$ cat src/rtl/channel_strip_pkg.sv
// rtl/channel_strip_pkg.sv - shared types and constants for the channel strip button selector
package channel_strip_pkg;

    typedef logic [2:0] sel_t;

    localparam int DEBOUNCE_CYCLES_DEFAULT = 1000000;

    localparam int FREQ_BIT     = 0;
    localparam int LOWPASS_BIT  = 1;
    localparam int HIGHPASS_BIT = 2;

    typedef enum logic [0:0] {
        HS_IDLE = 1'b0,
        HS_REQ  = 1'b1
    } hs_state_t;

endpackage

$ cat src/rtl/button_select_ctrl_if.sv
// rtl/button_select_ctrl_if.sv - configuration update handshake toward the coefficient loader
interface button_select_ctrl_if;
    import channel_strip_pkg::*;

    logic cfgValid;
    sel_t cfgMask;
    logic cfgReady;

    modport master (output cfgValid, output cfgMask, input cfgReady);
    modport slave  (input cfgValid, input cfgMask, output cfgReady);
endinterface

$ cat src/rtl/button_debounce.sv
// rtl/button_debounce.sv - 2-flop synchroniser plus whole-vector debounce
module button_debounce #(
    parameter int WIDTH           = 16,
    parameter int DEBOUNCE_CYCLES = 1000000
) (
    input  logic             clk,
    input  logic             reset,
    input  logic [WIDTH-1:0] raw,
    output logic [WIDTH-1:0] stable
);
    localparam int CW = (DEBOUNCE_CYCLES > 1) ? $clog2(DEBOUNCE_CYCLES) : 1;
    localparam logic [CW-1:0] CNT_MAX = CW'(DEBOUNCE_CYCLES - 1);

    logic [WIDTH-1:0] sync1;
    logic [WIDTH-1:0] sync2;
    logic [WIDTH-1:0] candidate;
    logic [CW-1:0]    cnt;

    always_ff @(posedge clk or posedge reset) begin
        if (reset) begin
            sync1     <= '0;
            sync2     <= '0;
            candidate <= '0;
            cnt       <= '0;
            stable    <= '0;
        end else begin
            sync1 <= raw;
            sync2 <= sync1;
            if (sync2 != candidate) begin
                candidate <= sync2;
                cnt       <= '0;
            end else begin
                if (cnt != CNT_MAX)
                    cnt <= cnt + 1'b1;
                // Accept on the edge the counter arrives at its limit; saturated counts keep it.
                if (cnt == CNT_MAX || cnt + 1'b1 == CNT_MAX)
                    stable <= candidate;
            end
        end
    end
endmodule

$ cat src/rtl/button_select_ctrl.sv
// rtl/button_select_ctrl.sv - decodes debounced one-hot presses into held selects and
// requests coefficient reloads through a valid/ready handshake
module button_select_ctrl
    import channel_strip_pkg::*;
#(
    parameter int DEBOUNCE_CYCLES = DEBOUNCE_CYCLES_DEFAULT
) (
    input  logic                        clk,
    input  logic                        reset,
    input  logic [15:0]                 buttons,
    output sel_t                        freqSelect,
    output sel_t                        lowpassSelect,
    output sel_t                        highpassSelect,
    button_select_ctrl_if.master        cfg
);
    localparam logic [0:0] IDLE = HS_IDLE;
    localparam logic [0:0] REQ  = HS_REQ;

    logic [15:0] stable;
    logic [15:0] prev_stable;
    logic        press;
    logic [3:0]  idx;
    logic [2:0]  set_bits;
    logic [2:0]  dirty;
    logic [0:0]  state;
    sel_t        mask;

    button_debounce #(
        .WIDTH           (16),
        .DEBOUNCE_CYCLES (DEBOUNCE_CYCLES)
    ) u_debounce (
        .clk    (clk),
        .reset  (reset),
        .raw    (buttons),
        .stable (stable)
    );

    // Only a release-to-single-button transition counts; chords and slides are ignored.
    always_comb begin
        press    = (prev_stable == 16'h0000) && $onehot(stable);
        idx      = 4'd0;
        set_bits = 3'b000;
        for (int i = 0; i < 16; i++)
            if (stable[i])
                idx = 4'(i);
        if (press) begin
            if (!idx[3]) begin
                if (freqSelect != idx[2:0])
                    set_bits[FREQ_BIT] = 1'b1;
            end else if (!idx[2]) begin
                if (lowpassSelect != {1'b0, idx[1:0]})
                    set_bits[LOWPASS_BIT] = 1'b1;
            end else begin
                if (highpassSelect != {1'b0, idx[1:0]})
                    set_bits[HIGHPASS_BIT] = 1'b1;
            end
        end
    end

    always_ff @(posedge clk or posedge reset) begin
        if (reset) begin
            prev_stable    <= '0;
            freqSelect     <= '0;
            lowpassSelect  <= '0;
            highpassSelect <= '0;
        end else begin
            prev_stable <= stable;
            if (set_bits[FREQ_BIT])
                freqSelect <= idx[2:0];
            if (set_bits[LOWPASS_BIT])
                lowpassSelect <= {1'b0, idx[1:0]};
            if (set_bits[HIGHPASS_BIT])
                highpassSelect <= {1'b0, idx[1:0]};
        end
    end

    // Capturing dirty clears only the captured bits; same-cycle new bits are kept.
    always_ff @(posedge clk or posedge reset) begin
        if (reset) begin
            state <= IDLE;
            mask  <= '0;
            dirty <= 3'b111;
        end else begin
            case (state)
                IDLE: begin
                    if (dirty != 3'b000) begin
                        state <= REQ;
                        mask  <= dirty;
                        dirty <= set_bits;
                    end else begin
                        dirty <= set_bits;
                    end
                end
                default: begin
                    if (cfg.cfgReady) begin
                        if (dirty != 3'b000) begin
                            mask  <= dirty;
                            dirty <= set_bits;
                        end else begin
                            state <= IDLE;
                            mask  <= '0;
                            dirty <= set_bits;
                        end
                    end else begin
                        dirty <= dirty | set_bits;
                    end
                end
            endcase
        end
    end

    assign cfg.cfgValid = (state == REQ);
    assign cfg.cfgMask  = mask;
endmodule

$ cat src/flat_wrapper.sv
// flat-port wrapper written by rule: the top's interface ports become plain ports
module button_select_ctrl_flat import channel_strip_pkg::*;
#(
    parameter int DEBOUNCE_CYCLES = DEBOUNCE_CYCLES_DEFAULT
)
  (clk, reset, buttons, freqSelect, lowpassSelect, highpassSelect, cfg_cfgValid, cfg_cfgMask, cfg_cfgReady);
  button_select_ctrl_if cfg_i ();
  input  logic clk;
  input  logic reset;
  input  logic [15:0] buttons;
  output sel_t freqSelect;
  output sel_t lowpassSelect;
  output sel_t highpassSelect;
  output wire logic [$bits(cfg_i.cfgValid)-1:0] cfg_cfgValid;
  output wire logic [$bits(cfg_i.cfgMask)-1:0] cfg_cfgMask;
  input wire logic [$bits(cfg_i.cfgReady)-1:0] cfg_cfgReady;
  assign cfg_cfgValid = cfg_i.cfgValid;
  assign cfg_cfgMask = cfg_i.cfgMask;
  assign cfg_i.cfgReady = cfg_cfgReady;
  button_select_ctrl #(.DEBOUNCE_CYCLES(DEBOUNCE_CYCLES)) u_core (.clk(clk), .reset(reset), .buttons(buttons), .freqSelect(freqSelect), .lowpassSelect(lowpassSelect), .highpassSelect(highpassSelect), .cfg(cfg_i));
endmodule
$ cat config.mk
export PLATFORM = ihp-sg13g2
export DESIGN_NAME = button_select_ctrl_flat
export DESIGN_NICKNAME = d
export VERILOG_FILES = /design/src/rtl/channel_strip_pkg.sv /design/src/rtl/button_select_ctrl_if.sv /design/src/rtl/button_debounce.sv /design/src/rtl/button_select_ctrl.sv /design/src/flat_wrapper.sv
export SDC_FILE = /design/constraint.sdc
export NUM_CORES = 1
export LEC_CHECK = 0
export ABC_CLOCK_PERIOD_IN_PS = 2650
export BUFFER_PORTS_ARGS = -buffer_cell sg13g2_buf_2
export CAP_MARGIN = 20
export CORE_UTILIZATION = 45
export DETAILED_ROUTE_END_ITERATION = 8
export PLACE_DENSITY = 0.63
export SETUP_SLACK_MARGIN = 0.2
export SLEW_MARGIN = 20
export SYNTH_ARGS = -nofsm -noshare
export SYNTH_HDL_FRONTEND = slang
export SYNTH_SLANG_ARGS = --single-unit
$ cat constraint.sdc
create_clock -name clk -period 2.65 [get_ports clk]
set_input_delay 0.265 -clock clk [delete_from_list [all_inputs] [get_ports clk]]
set_output_delay 0.265 -clock clk [all_outputs]
set_load 0.02 [all_outputs]
==> results_dict.tcl, run 1 <==
set metrics [dict create \
    status "finished with violations" \
    violations "max-fanout violations" \
    worst_pin_slew_ns 0.3054 \
    cp-start-kind "register" \
    sequentialPowerShare_pct 47.9 \
    min_path_type "input pin to register" \
    syn_area_mm2 0.009295 \
    grt_pass1_vias 3449 \
    netlist_instances 452 \
    fp.dieArea_mm2 0.03194 \
    critPathRequiredTime_ns 2.89 \
    drv_cap 0 \
    clk_latency_ns 0.36 \
    via_per_inst 5.924 \
    gp_congestion 0.4817 \
    clk_pin_slew_ns 0.02 \
    area_growth_pct 20.67 \
    dr_wl_metal3_um 5444 \
    num_vias 3258 \
    synth.most_common_cell "dfrbpq_1" \
    core_mm2 0.02001 \
    irDropWorstVdd_uv 3346 \
    finalCritPeriodShare_pct 87.40 \
    wl_per_cell_um 23.60 \
    cts_num_sinks 114 \
    dr.pass1.iters 4 \
    synth.avg_cell_area_um2 20.56 \
    p_per_area_mw_per_mm2 438.2 \
    num_rows 37 \
    hold_viol_final 0 \
    fin_crit_ns 2.316 \
    cts_resized 0 \
    grt_antenna_before_repair 0 \
    power_mw 4.915 \
    endpoint_kind "register" \
    final_util_pct 56.07 \
    grtUsageTotal_pct 5.780 \
    io_buffers 29 \
    fp.dieW_um 178.7 \
    finalSetupViolCount 0 \
    ys_types 36 \
    clock.fmax_mhz 431.8 \
    synth_flop_cell "dfrbpq_1" \
    clk_path_buf_depth 3 \
    dp_hpwl_um 8795 \
    p_int_mw 4.178 \
    grt_pass1_wl_um 21230 \
    taps 0 \
    rsz0062_at_grt "no" \
    synthTopCellsByArea "dfrbpq_1 60%, xor2_1 5.8%, mux2_1 4.7%" \
    synth_warnings 1 \
    grt_max_degree 17 \
    wl_um 12980 \
    ys_seq_elements 114 \
    yosys.area.top_type "dfrbpq_1" \
    drive_gt1_share_pct 16.18 \
    post-route-drc-count 0 \
    top_layer "Metal4" \
    ant_nets 0 \
    synth-seq-area-share_pct 60.08 \
    ios 32 \
    die_y_um 178.7 \
    slew_headroom_pct 87.82 \
    skew_ns 0.005432 \
    diodes 0 \
    ctsRootBufferMaster "buf_8" \
    synth.top_cell.area_share_pct 60.08 \
    cts_buffers 49 \
    drv_slew 0 \
    netlist_top_cells_count "114 x dfrbpq_1, 37 x xor2_1, 28 x buf_1, 28 x nor2_1" \
    overflow 0 \
    start_util_pct 46.46 \
    cp_data_arrival_time_ns 2.55 \
    drt_iter0_markers 112 \
    power_frac_clock_pct 50.6 \
    cts_tree "done" \
    leakagePower_nw 642.1 \
    drv_fanout 1 \
    path_max_fanout 8 \
    switchingPower_mw 0.7368 \
    nets 557 \
    p_sw_share_pct 14.99 \
    wl_metal4_um 99 \
    power_frac_comb_pct 1.5 \
    crit_type "register to register" \
    fin_setup_tns_ns 0 \
    htree_levels 5 \
    metal2_length_um 7436 \
]
path summary, 6_finish.rpt:
kind / from / end / slack, ns / cells after the start
max in group asynchronous: reset / u_core.u_debounce.candidate[0]$_DFFE_PP0P_ / 1.72 / 5
hold / removal: cfg_cfgReady / u_core.cfg.cfgMask[2]$_DFFE_PP0P_ / 0.14 / 3
setup / recovery: u_core.u_debounce.cnt[3]$_DFFE_PP0P_ / u_core.u_debounce.stable[15]$_DFFE_PP0P_ / 0.33 / 12
setup reg to reg: u_core.u_debounce.cnt[3]$_DFFE_PP0P_ / u_core.u_debounce.stable[15]$_DFFE_PP0P_ / 0.33 / 12
min in group asynchronous: reset / u_core.u_debounce.sync1[12]$_DFF_PP0_ / 0.18 / 2
hold reg to reg: u_core.u_debounce.sync1[7]$_DFF_PP0_ / u_core.u_debounce.sync2[7]$_DFF_PP0_ / 0.19 / 0
kinds of logic after synthesis:
kind of cell	count (synthesis)	share of synthesized area (%)
multiplexers	24	4.685
buffers and inverters	56	5.524
AO/OA/AOI/OAI	48	5.229
XOR/XNOR	61	9.526
AND/OR/NAND/NOR	148	14.87
other	1	0.07808
flip-flops	114	60.08
through the flow:
step	hold slack [ns]	cell area [µm²]	setup WS, ns	instances
3_3_place_gp	0.1836	9360	0.3935	470
5_1_grt	0.1297	11220	0.2165	550
4_1_cts	0.1278	11200	0.3217	549
3_5_place_dp	0.1842	9360	0.3487	470
2_1_floorplan	0.1836	9302	0.2218	453
6_report	0.1431	11220	0.3340	550
cell usage in the layout (no fill, tap or decap), types with 6 or more instances in the layout:
master         count
a21oi_1           17
a22oi_1            7
and2_1            14
buf_1             28
buf_16            16
buf_2             29
buf_8             34
dfrbpq_1         114
dlygate4sd3_1     16
inv_1             29
mux2_1            24
nand2_1           24
nand2b_1           6
nand3_1            8
nand4_1           10
nor2_1            28
nor3_1            12
nor4_1            15
o21ai_1           16
or2_1              6
xnor2_1           24
xor2_1            37
area by class of cell:
type / count / area (µm²)
fillers: 1007 / 8789
flip-flops and latches: 114 / 5585
multi-input cells: 281 / 3190
clock buffers: 49 / 1504
repair buffers: 75 / 765.7
inverters: 15 / 81.65
clock inverters: 14 / 76.20
tie cells: 2 / 14.52
critical path: stages (launching register included):
cell and delay [ns]:
dfrbpq_1 0.21, and4_1 0.17, and2_2 0.14, nand2_2 0.07, nor4_2 0.18, and3_1 0.21
and3_1 0.19, nand4_1 0.14, xor2_1 0.13, or4_1 0.23, a21oi_2 0.20, buf_1 0.16
mux2_1 0.17
per-layer routing:
metal   GRT usage, %  vias up
Metal3         8.771       25
Metal4             0        0
Metal5             0        -
Metal1             -     1802
Metal2         15.00     1431
state kept, by name, indices dropped and copies added (netlist names):
signal / flops
u_core.dirty: 3
u_core.lowpassSelect: 2
u_core.u_debounce.stable: 16
u_core.u_debounce.cnt: 20
u_core.prev_stable: 16
u_core.freqSelect: 3
u_core.u_debounce.candidate: 16
u_core.highpassSelect: 2
u_core.u_debounce.sync1: 16
u_core.cfg.cfgValid: 1
u_core.u_debounce.sync2: 16
u_core.cfg.cfgMask: 3
repair_timing:
item | CTS | global route
hold buffers | 16 | 0
endpoints found under the hold margin | 16 | 0
setup buffers | 0 | 1
endpoints found under the setup margin | 0 | 3
power groups by stage:
| stage | Combinational (mW) | Clock [mW] | Sequential (mW) |
|---|---|---|---|
| finish | 0.0744 | 2.49 | 2.35 |
| global route | 0.0824 | 2.61 | 2.36 |
| CTS | 0.0754 | 2.52 | 2.35 |
| detailed placement | 0.0607 | 0 | 2.37 |
| global placement | 0.0588 | 0 | 2.37 |
| floorplan | 0.0377 | 0 | 2.38 |
Note: power is estimated with default switching activity, not from simulation.
==> run 2, diff against run 1 <==
ABC_AREA = 1   (was default)
ABC_CLOCK_PERIOD_IN_PS = 3000   (was 2650)
clock period = 3 ns   (was 2.65 ns; I/O delays follow)
==> run 2 against run 1 <==
Effect of this change:
- the flow still finishes with violations (max-fanout violations)
- flip-flop and latch count did not move
- register-to-register slack better by 0.43 ns
- die area up 0.77%
- sequential share of layout area is 0.42 points lower
- sequential power shrank 11%
- total power decreased by 12%
- synthesized area increased by 0.96%
- hold slack got worse by 0.11 ns
==> results_dict.tcl, run 2 <==
set metrics [dict create \
    nets 662 \
    syn_area_mm2 0.009384 \
    finalCritPeriodShare_pct 74.43 \
    netlist_instances 554 \
    ant_nets 0 \
    drt_iter0_markers 96 \
    via_per_inst 5.490 \
    ys_types 31 \
    clock.fmax_mhz 447.8 \
    synth_comb_area_leader "simple AND/OR/NAND/NOR gates" \
    wl_per_cell_um 20.05 \
    start_util_pct 46.59 \
    violations "max-fanout violations" \
    slew_headroom_pct 88.04 \
    ctsRootBufferMaster "buf_8" \
    grtUsageTotal_pct 5.959 \
    final_util_pct 56.17 \
    largest_reg_flops 20 \
    ios 32 \
    dr_wl_metal3_um 5639 \
    path_max_fanout 8 \
    netlist_top_cells_count "120 x nand2_1, 114 x dfrbpq_1, 58 x inv_1" \
    fp.dieW_um 179.4 \
    irDropWorstVdd_uv 13430 \
    clk_path_buf_depth 3 \
    synth_flop_cell "dfrbpq_1" \
    taps 0 \
    synthTopCellsByArea "dfrbpq_1 60%, nand2_1 9.3%, nand3_1 3.8%" \
    layout_common_cells "120 x nand2_1, 114 x dfrbpq_1, 72 x inv_1" \
    power_mw 4.335 \
    die_y_um 179.4 \
    cts_tree "done" \
    drv_slew 0 \
    synth.top_cell.area_share_pct 59.51 \
    rsz0062_at_grt "no" \
    hold_viol_final 0 \
    endpoint_kind "register" \
    grt_max_degree 17 \
    io_buffers 29 \
    fin_crit_ns 2.233 \
    synth_warnings 1 \
    drv_cap 0 \
    critPathRequiredTime_ns 3.24 \
    crit_type "register to register" \
    regMostFlops "u_core.u_debounce.cnt" \
    dr.pass1.iters 4 \
    cts_num_sinks 114 \
    metal2_length_um 7413 \
    diodes 0 \
    cts_resized 0 \
    area_growth_pct 20.55 \
    wl_um 13130 \
    htree_levels 5 \
    yosys.area.top_type "dfrbpq_1" \
    drv_fanout 1 \
    synth.most_common_cell "nand2_1" \
    fin_setup_tns_ns 0 \
    synth_compound_area_share_pct 3.286 \
    final_common_cell "nand2_1" \
    p_per_area_mw_per_mm2 383.2 \
    synth-seq-area-share_pct 59.51 \
    grt_antenna_before_repair 0 \
    wl_metal4_um 81 \
    core_mm2 0.02014 \
    cp-start-kind "register" \
    num_rows 37 \
    post-route-drc-count 0 \
    synth_xor_area_share_pct 5.104 \
    status "finished with violations" \
    min_path_type "input pin to register" \
    ys_seq_elements 114 \
    clk_latency_ns 0.36 \
    muxShareOfSynthArea_pct 0.1934 \
    leakagePower_nw 633.0 \
    cp_data_arrival_time_ns 2.47 \
    grt_pass1_wl_um 22410 \
    gp_congestion 0.4755 \
    grt_pass1_vias 3824 \
    synth.avg_cell_area_um2 16.94 \
    worst_pin_slew_ns 0.2999 \
    skew_ns 0.01063 \
    clk_pin_slew_ns 0.02 \
    synthSimpleGateAreaFrac_pct 25.87 \
    fp.dieArea_mm2 0.03219 \
    dp_hpwl_um 9616 \
    drive_gt1_share_pct 17.40 \
    cts_buffers 49 \
    overflow 0 \
    num_vias 3596 \
    finalSetupViolCount 0 \
]
==> run 2: changes by cell type in the layout (fill, tap and decap cells not counted), moves of 15 or more <==
cell | before | now
nand2_2 | 3 | 26
nand3_1 | 8 | 39
nor2_1 | 28 | 43
mux2_1 | 24 | 1
nand2_1 | 24 | 120
xor2_1 | 37 | 16
inv_1 | 29 | 72
==> run 2: path summary, 6_finish.rpt <==
check                                                     start  cells past startpoint                                       end  slack (ns)
setup / recovery           u_core.u_debounce.cnt[2]$_DFFE_PP0P_                     18  u_core.u_debounce.stable[14]$_DFFE_PP0P_        0.77
hold / removal                                       buttons[4]                      1      u_core.u_debounce.sync1[4]$_DFF_PP0_        0.03
setup reg to reg           u_core.u_debounce.cnt[2]$_DFFE_PP0P_                     18  u_core.u_debounce.stable[14]$_DFFE_PP0P_        0.77
hold reg to reg            u_core.u_debounce.sync1[2]$_DFF_PP0_                      0      u_core.u_debounce.sync2[2]$_DFF_PP0_        0.19
max in group asynchronous                                 reset                      5          u_core.freqSelect[1]$_DFFE_PP0P_        2.03
min in group asynchronous                                 reset                      3      u_core.u_debounce.sync1[7]$_DFF_PP0_        0.39
==> run 2: routing by layer <==
layer   global-route usage (%)  share of wire [%]  up-vias
Metal1                       -                  -     2038
Metal2                   15.01                 56     1537
Metal3                   9.400                 43       21
Metal4                       0               0.62        0
Metal5                       0                  0        -
==> run 2: stage by stage <==
stage | area [µm²] | setup slack (ns) | instances | hold slack, ns
detailed placement | 9618 | 0.7781 | 585 | 0.1842
CTS | 11300 | 0.7818 | 654 | 0.0003352
global route | 11310 | 0.4755 | 655 | 0.005828
finish | 11310 | 0.7670 | 655 | 0.03232
global placement | 9618 | 0.8436 | 585 | 0.1840
floorplan | 9391 | 0.5368 | 555 | 0.1836
==> run 2: what timing repair did <==
item,4_1_cts,5_1_grt
hold buffers,6,1
setup buffers,0,0
hold endpoints to repair,6,1
==> run 2: final cells by class <==
class	instances	area, µm²
fillers	1061	8827
flip-flops and latches	114	5585
multi-input cells	354	3233
clock buffers	49	1504
repair buffers	63	573.4
inverters	59	326.6
clock inverters	14	76.20
tie cells	2	14.52
==> run 2: critical path, cell delays in order, from the launching register on <==
cell and delay (ns):
dfrbpq_1 0.20, nand4_1 0.23, nor2b_2 0.11, nand2_2 0.07, nor2_2 0.09, nand2_2 0.08
nor2_2 0.09, nand2_2 0.07, nor3_2 0.13, nand3_1 0.15, nor2_2 0.11, nand2_2 0.09
xor2_1 0.13, nor2_2 0.07, nand2_2 0.07, nand2_2 0.08, buf_1 0.19, nand2_1 0.09
nand2_1 0.04
==> run 2: where the power goes <==
group          switching, mW  total [mW]  internal (mW)
clock                  0.592        2.18           1.59
sequential            0.0126        2.09           2.07
combinational         0.0375      0.0660         0.0284
total                  0.642        4.33           3.69
==> run 2: logic make-up after synthesis <==
| group | count (synthesis) |
|---|---|
| buf+inv | 85 |
| other cells | 1 |
| mux | 1 |
| flops | 114 |
| xor+xnor | 33 |
| simple gates | 287 |
| compound gates | 33 |
==> run 3, diff against run 2 <==
ABC_CLOCK_PERIOD_IN_PS = 1800   (was 3000)
PLACE_DENSITY = 0.66   (was 0.63)
clock period = 1.8 ns   (was 3 ns; I/O delays follow)
==> run 3 against run 2 <==
Effect of this change:
- the flow finishes with violations (max-fanout violations, negative setup slack)
- cell count grew 18%
- highest routed layer unchanged
- largest cell class unchanged
- setup slack got worse by 0.95 ns
- total power rose by 68%
==> results_dict.tcl, run 3 (synthesis gave the netlist of run 2 again) <==
set metrics [dict create \
    status "finished with violations" \
    violations "max-fanout violations, negative setup slack" \
    area_growth_pct 34.45 \
    num_rows 37 \
    ctsRootBufferMaster "buf_8" \
    gp_congestion 0.4749 \
    ant_nets 0 \
    p_sw_share_pct 15.26 \
    grt_max_degree 17 \
    min_path_type "input pin to register" \
    crit_type "register to register" \
    drv_cap 0 \
    path_max_fanout 2 \
    slowest_delay_ns 0.18 \
    cp_slowest_cell "dfrbpq_2" \
    drv_fanout 1 \
    io_buffers 29 \
    setup_ws_ns -0.1849 \
    fin_setup_tns_ns -2.187 \
    p_per_area_mw_per_mm2 577.0 \
    taps 0 \
    clk_path_buf_depth 3 \
    nets 782 \
    cp_common_cell "buf_1" \
    final_util_pct 62.65 \
    final_common_cell "buf_1" \
    ios 32 \
    drv_slew 0 \
    post-route-drc-count 0 \
    slew_headroom_pct 90.35 \
    drt_iter0_markers 183 \
    start_util_pct 46.59 \
    critPathRequiredTime_ns 2.04 \
    cp_data_arrival_time_ns 2.22 \
    die_y_um 179.4 \
    hold_viol_final 0 \
    power_frac_clock_pct 50.4 \
    cts_num_sinks 114 \
    grt_antenna_before_repair 0 \
    drive_gt1_share_pct 27.10 \
    fin_crit_ns 1.985 \
    fp.dieW_um 179.4 \
    grt_pass1_wl_um 26110 \
    crit_path_cell_trace "nand4_1 > nor2b_2 > buf_1 > buf_1 > buf_2 > buf_2 > buf_2 > buf_1 > buf_1 > buf_1 > buf_1 > buf_1 > buf_1 > buf_1 > buf_1 > buf_1 > buf_1 > buf_1 > buf_1 > buf_2 > buf_2 > buf_2 > o21ai_1 > a21oi_1" \
    dp_hpwl_um 10230 \
    num_vias 4147 \
    grt_pass1_vias 4306 \
    cp-start-kind "register" \
    largest_reg_flops 20 \
    layout_common_cells "116 x buf_1, 105 x dfrbpq_1, 77 x nand2_1" \
    diodes 0 \
    endpoint_kind "register" \
    wl_per_cell_um 20.35 \
    finalCritPeriodShare_pct 110.3 \
    overflow 0 \
    skew_ns 0.02349 \
    clk_pin_slew_ns 0.02 \
    dr.pass1.iters 4 \
    p_int_mw 6.169 \
    wl_um 15780 \
    timing.hold.ws_ns 0.04498 \
    regMostFlops "u_core.u_debounce.cnt" \
    core_mm2 0.02014 \
    via_per_inst 5.351 \
    power_frac_comb_pct 1.8 \
    rsz0062_at_grt "yes" \
    grtUsageTotal_pct 7.005 \
    irDropWorstVdd_uv 10940 \
    clk_latency_ns 0.37 \
    sequentialPowerShare_pct 47.8 \
    switchingPower_mw 1.111 \
    cts_tree "done" \
    finalSetupViolCount 22 \
    fp.dieArea_mm2 0.03219 \
    clock.fmax_mhz 503.8 \
    htree_levels 5 \
    leakagePower_nw 579.2 \
    cts_buffers 49 \
    worst_pin_slew_ns 0.2419 \
]
-- run 3: cell types whose count changed in the layout (fill, tap and decap cells not counted), sizes merged --
cell	change
dlygate4sd3	+9
buf	+111
-- run 3: metal layers --
layer   routed length [µm]  GRT usage, %  vias up
Metal1                   -             -     2281
Metal2                9348         18.51     1818
Metal3                6247         10.37       48
Metal4                 178             0        0
Metal5                   0             0        -
-- run 3: power by group through the flow --
stage	clock network [mW]	registers, mW	logic, mW
floorplan	0	3.51	0.0555
global placement	0	3.50	0.102
detailed placement	0	3.50	0.105
CTS	3.70	3.48	0.127
global route	3.84	3.48	0.142
finish	3.67	3.48	0.129
-- run 3: final timing paths --
kind / from / endpoint / slack, ns / cells past startpoint
max: u_core.u_debounce.cnt[1]$_DFFE_PP0P_ / u_core.u_debounce.cnt[5]$_DFFE_PP0P_ / -0.18 / 24
min: cfg_cfgReady / u_core.cfg.cfgValid$_DFF_PP0_ / 0.04 / 3
max reg2reg: u_core.u_debounce.cnt[1]$_DFFE_PP0P_ / u_core.u_debounce.cnt[5]$_DFFE_PP0P_ / -0.18 / 24
min reg2reg: u_core.u_debounce.sync1[5]$_DFF_PP0_ / u_core.u_debounce.sync2[5]$_DFF_PP0_ / 0.19 / 0
max in group asynchronous: reset / u_core.u_debounce.stable[10]$_DFFE_PP0P_ / 1.19 / 4
min in group asynchronous: reset / u_core.u_debounce.stable[14]$_DFFE_PP0P_ / 0.17 / 3
-- run 3: worst max-delay path: cells and delay by family (launching register included) --
family	cells	cell delay, ns
buffers and inverters	20	1.34
DFF	1	0.18
AOI/OAI and AO/OA	2	0.12
and+or+nand+nor	2	0.23
-- run 3: per-stage QoR --
stage	total power [mW]	std cells	worst slack, ns	cell area, µm²
3_5_place_dp	3.607	635	-0.1623	10100
2_1_floorplan	3.566	555	-0.09169	9482
5_1_grt	7.469	775	-0.3724	12620
6_report	7.280	775	-0.1849	12620
4_1_cts	7.307	769	-0.02477	12480
3_3_place_gp	3.603	635	-0.1257	10100
-- run 3: final cells by class --
class	instances	area, µm²
Clock inverter	14	76.20
Timing Repair Buffer	183	1620
Multi-Input combinational cell	354	3460
Fill cell	962	7523
Inverter	59	341.1
Tie cell	2	14.52
Sequential cell	114	5601
Clock buffer	49	1504
-- run 3: repair_timing --
item | 4_1_cts | 5_1_grt
pin swaps | 33 | 24
setup buffers | 55 | 6
resized for setup | 41 | 31
hold buffers | 16 | 0
endpoints found under the hold margin | 16 | 0
setup endpoints to repair | 27 | 39
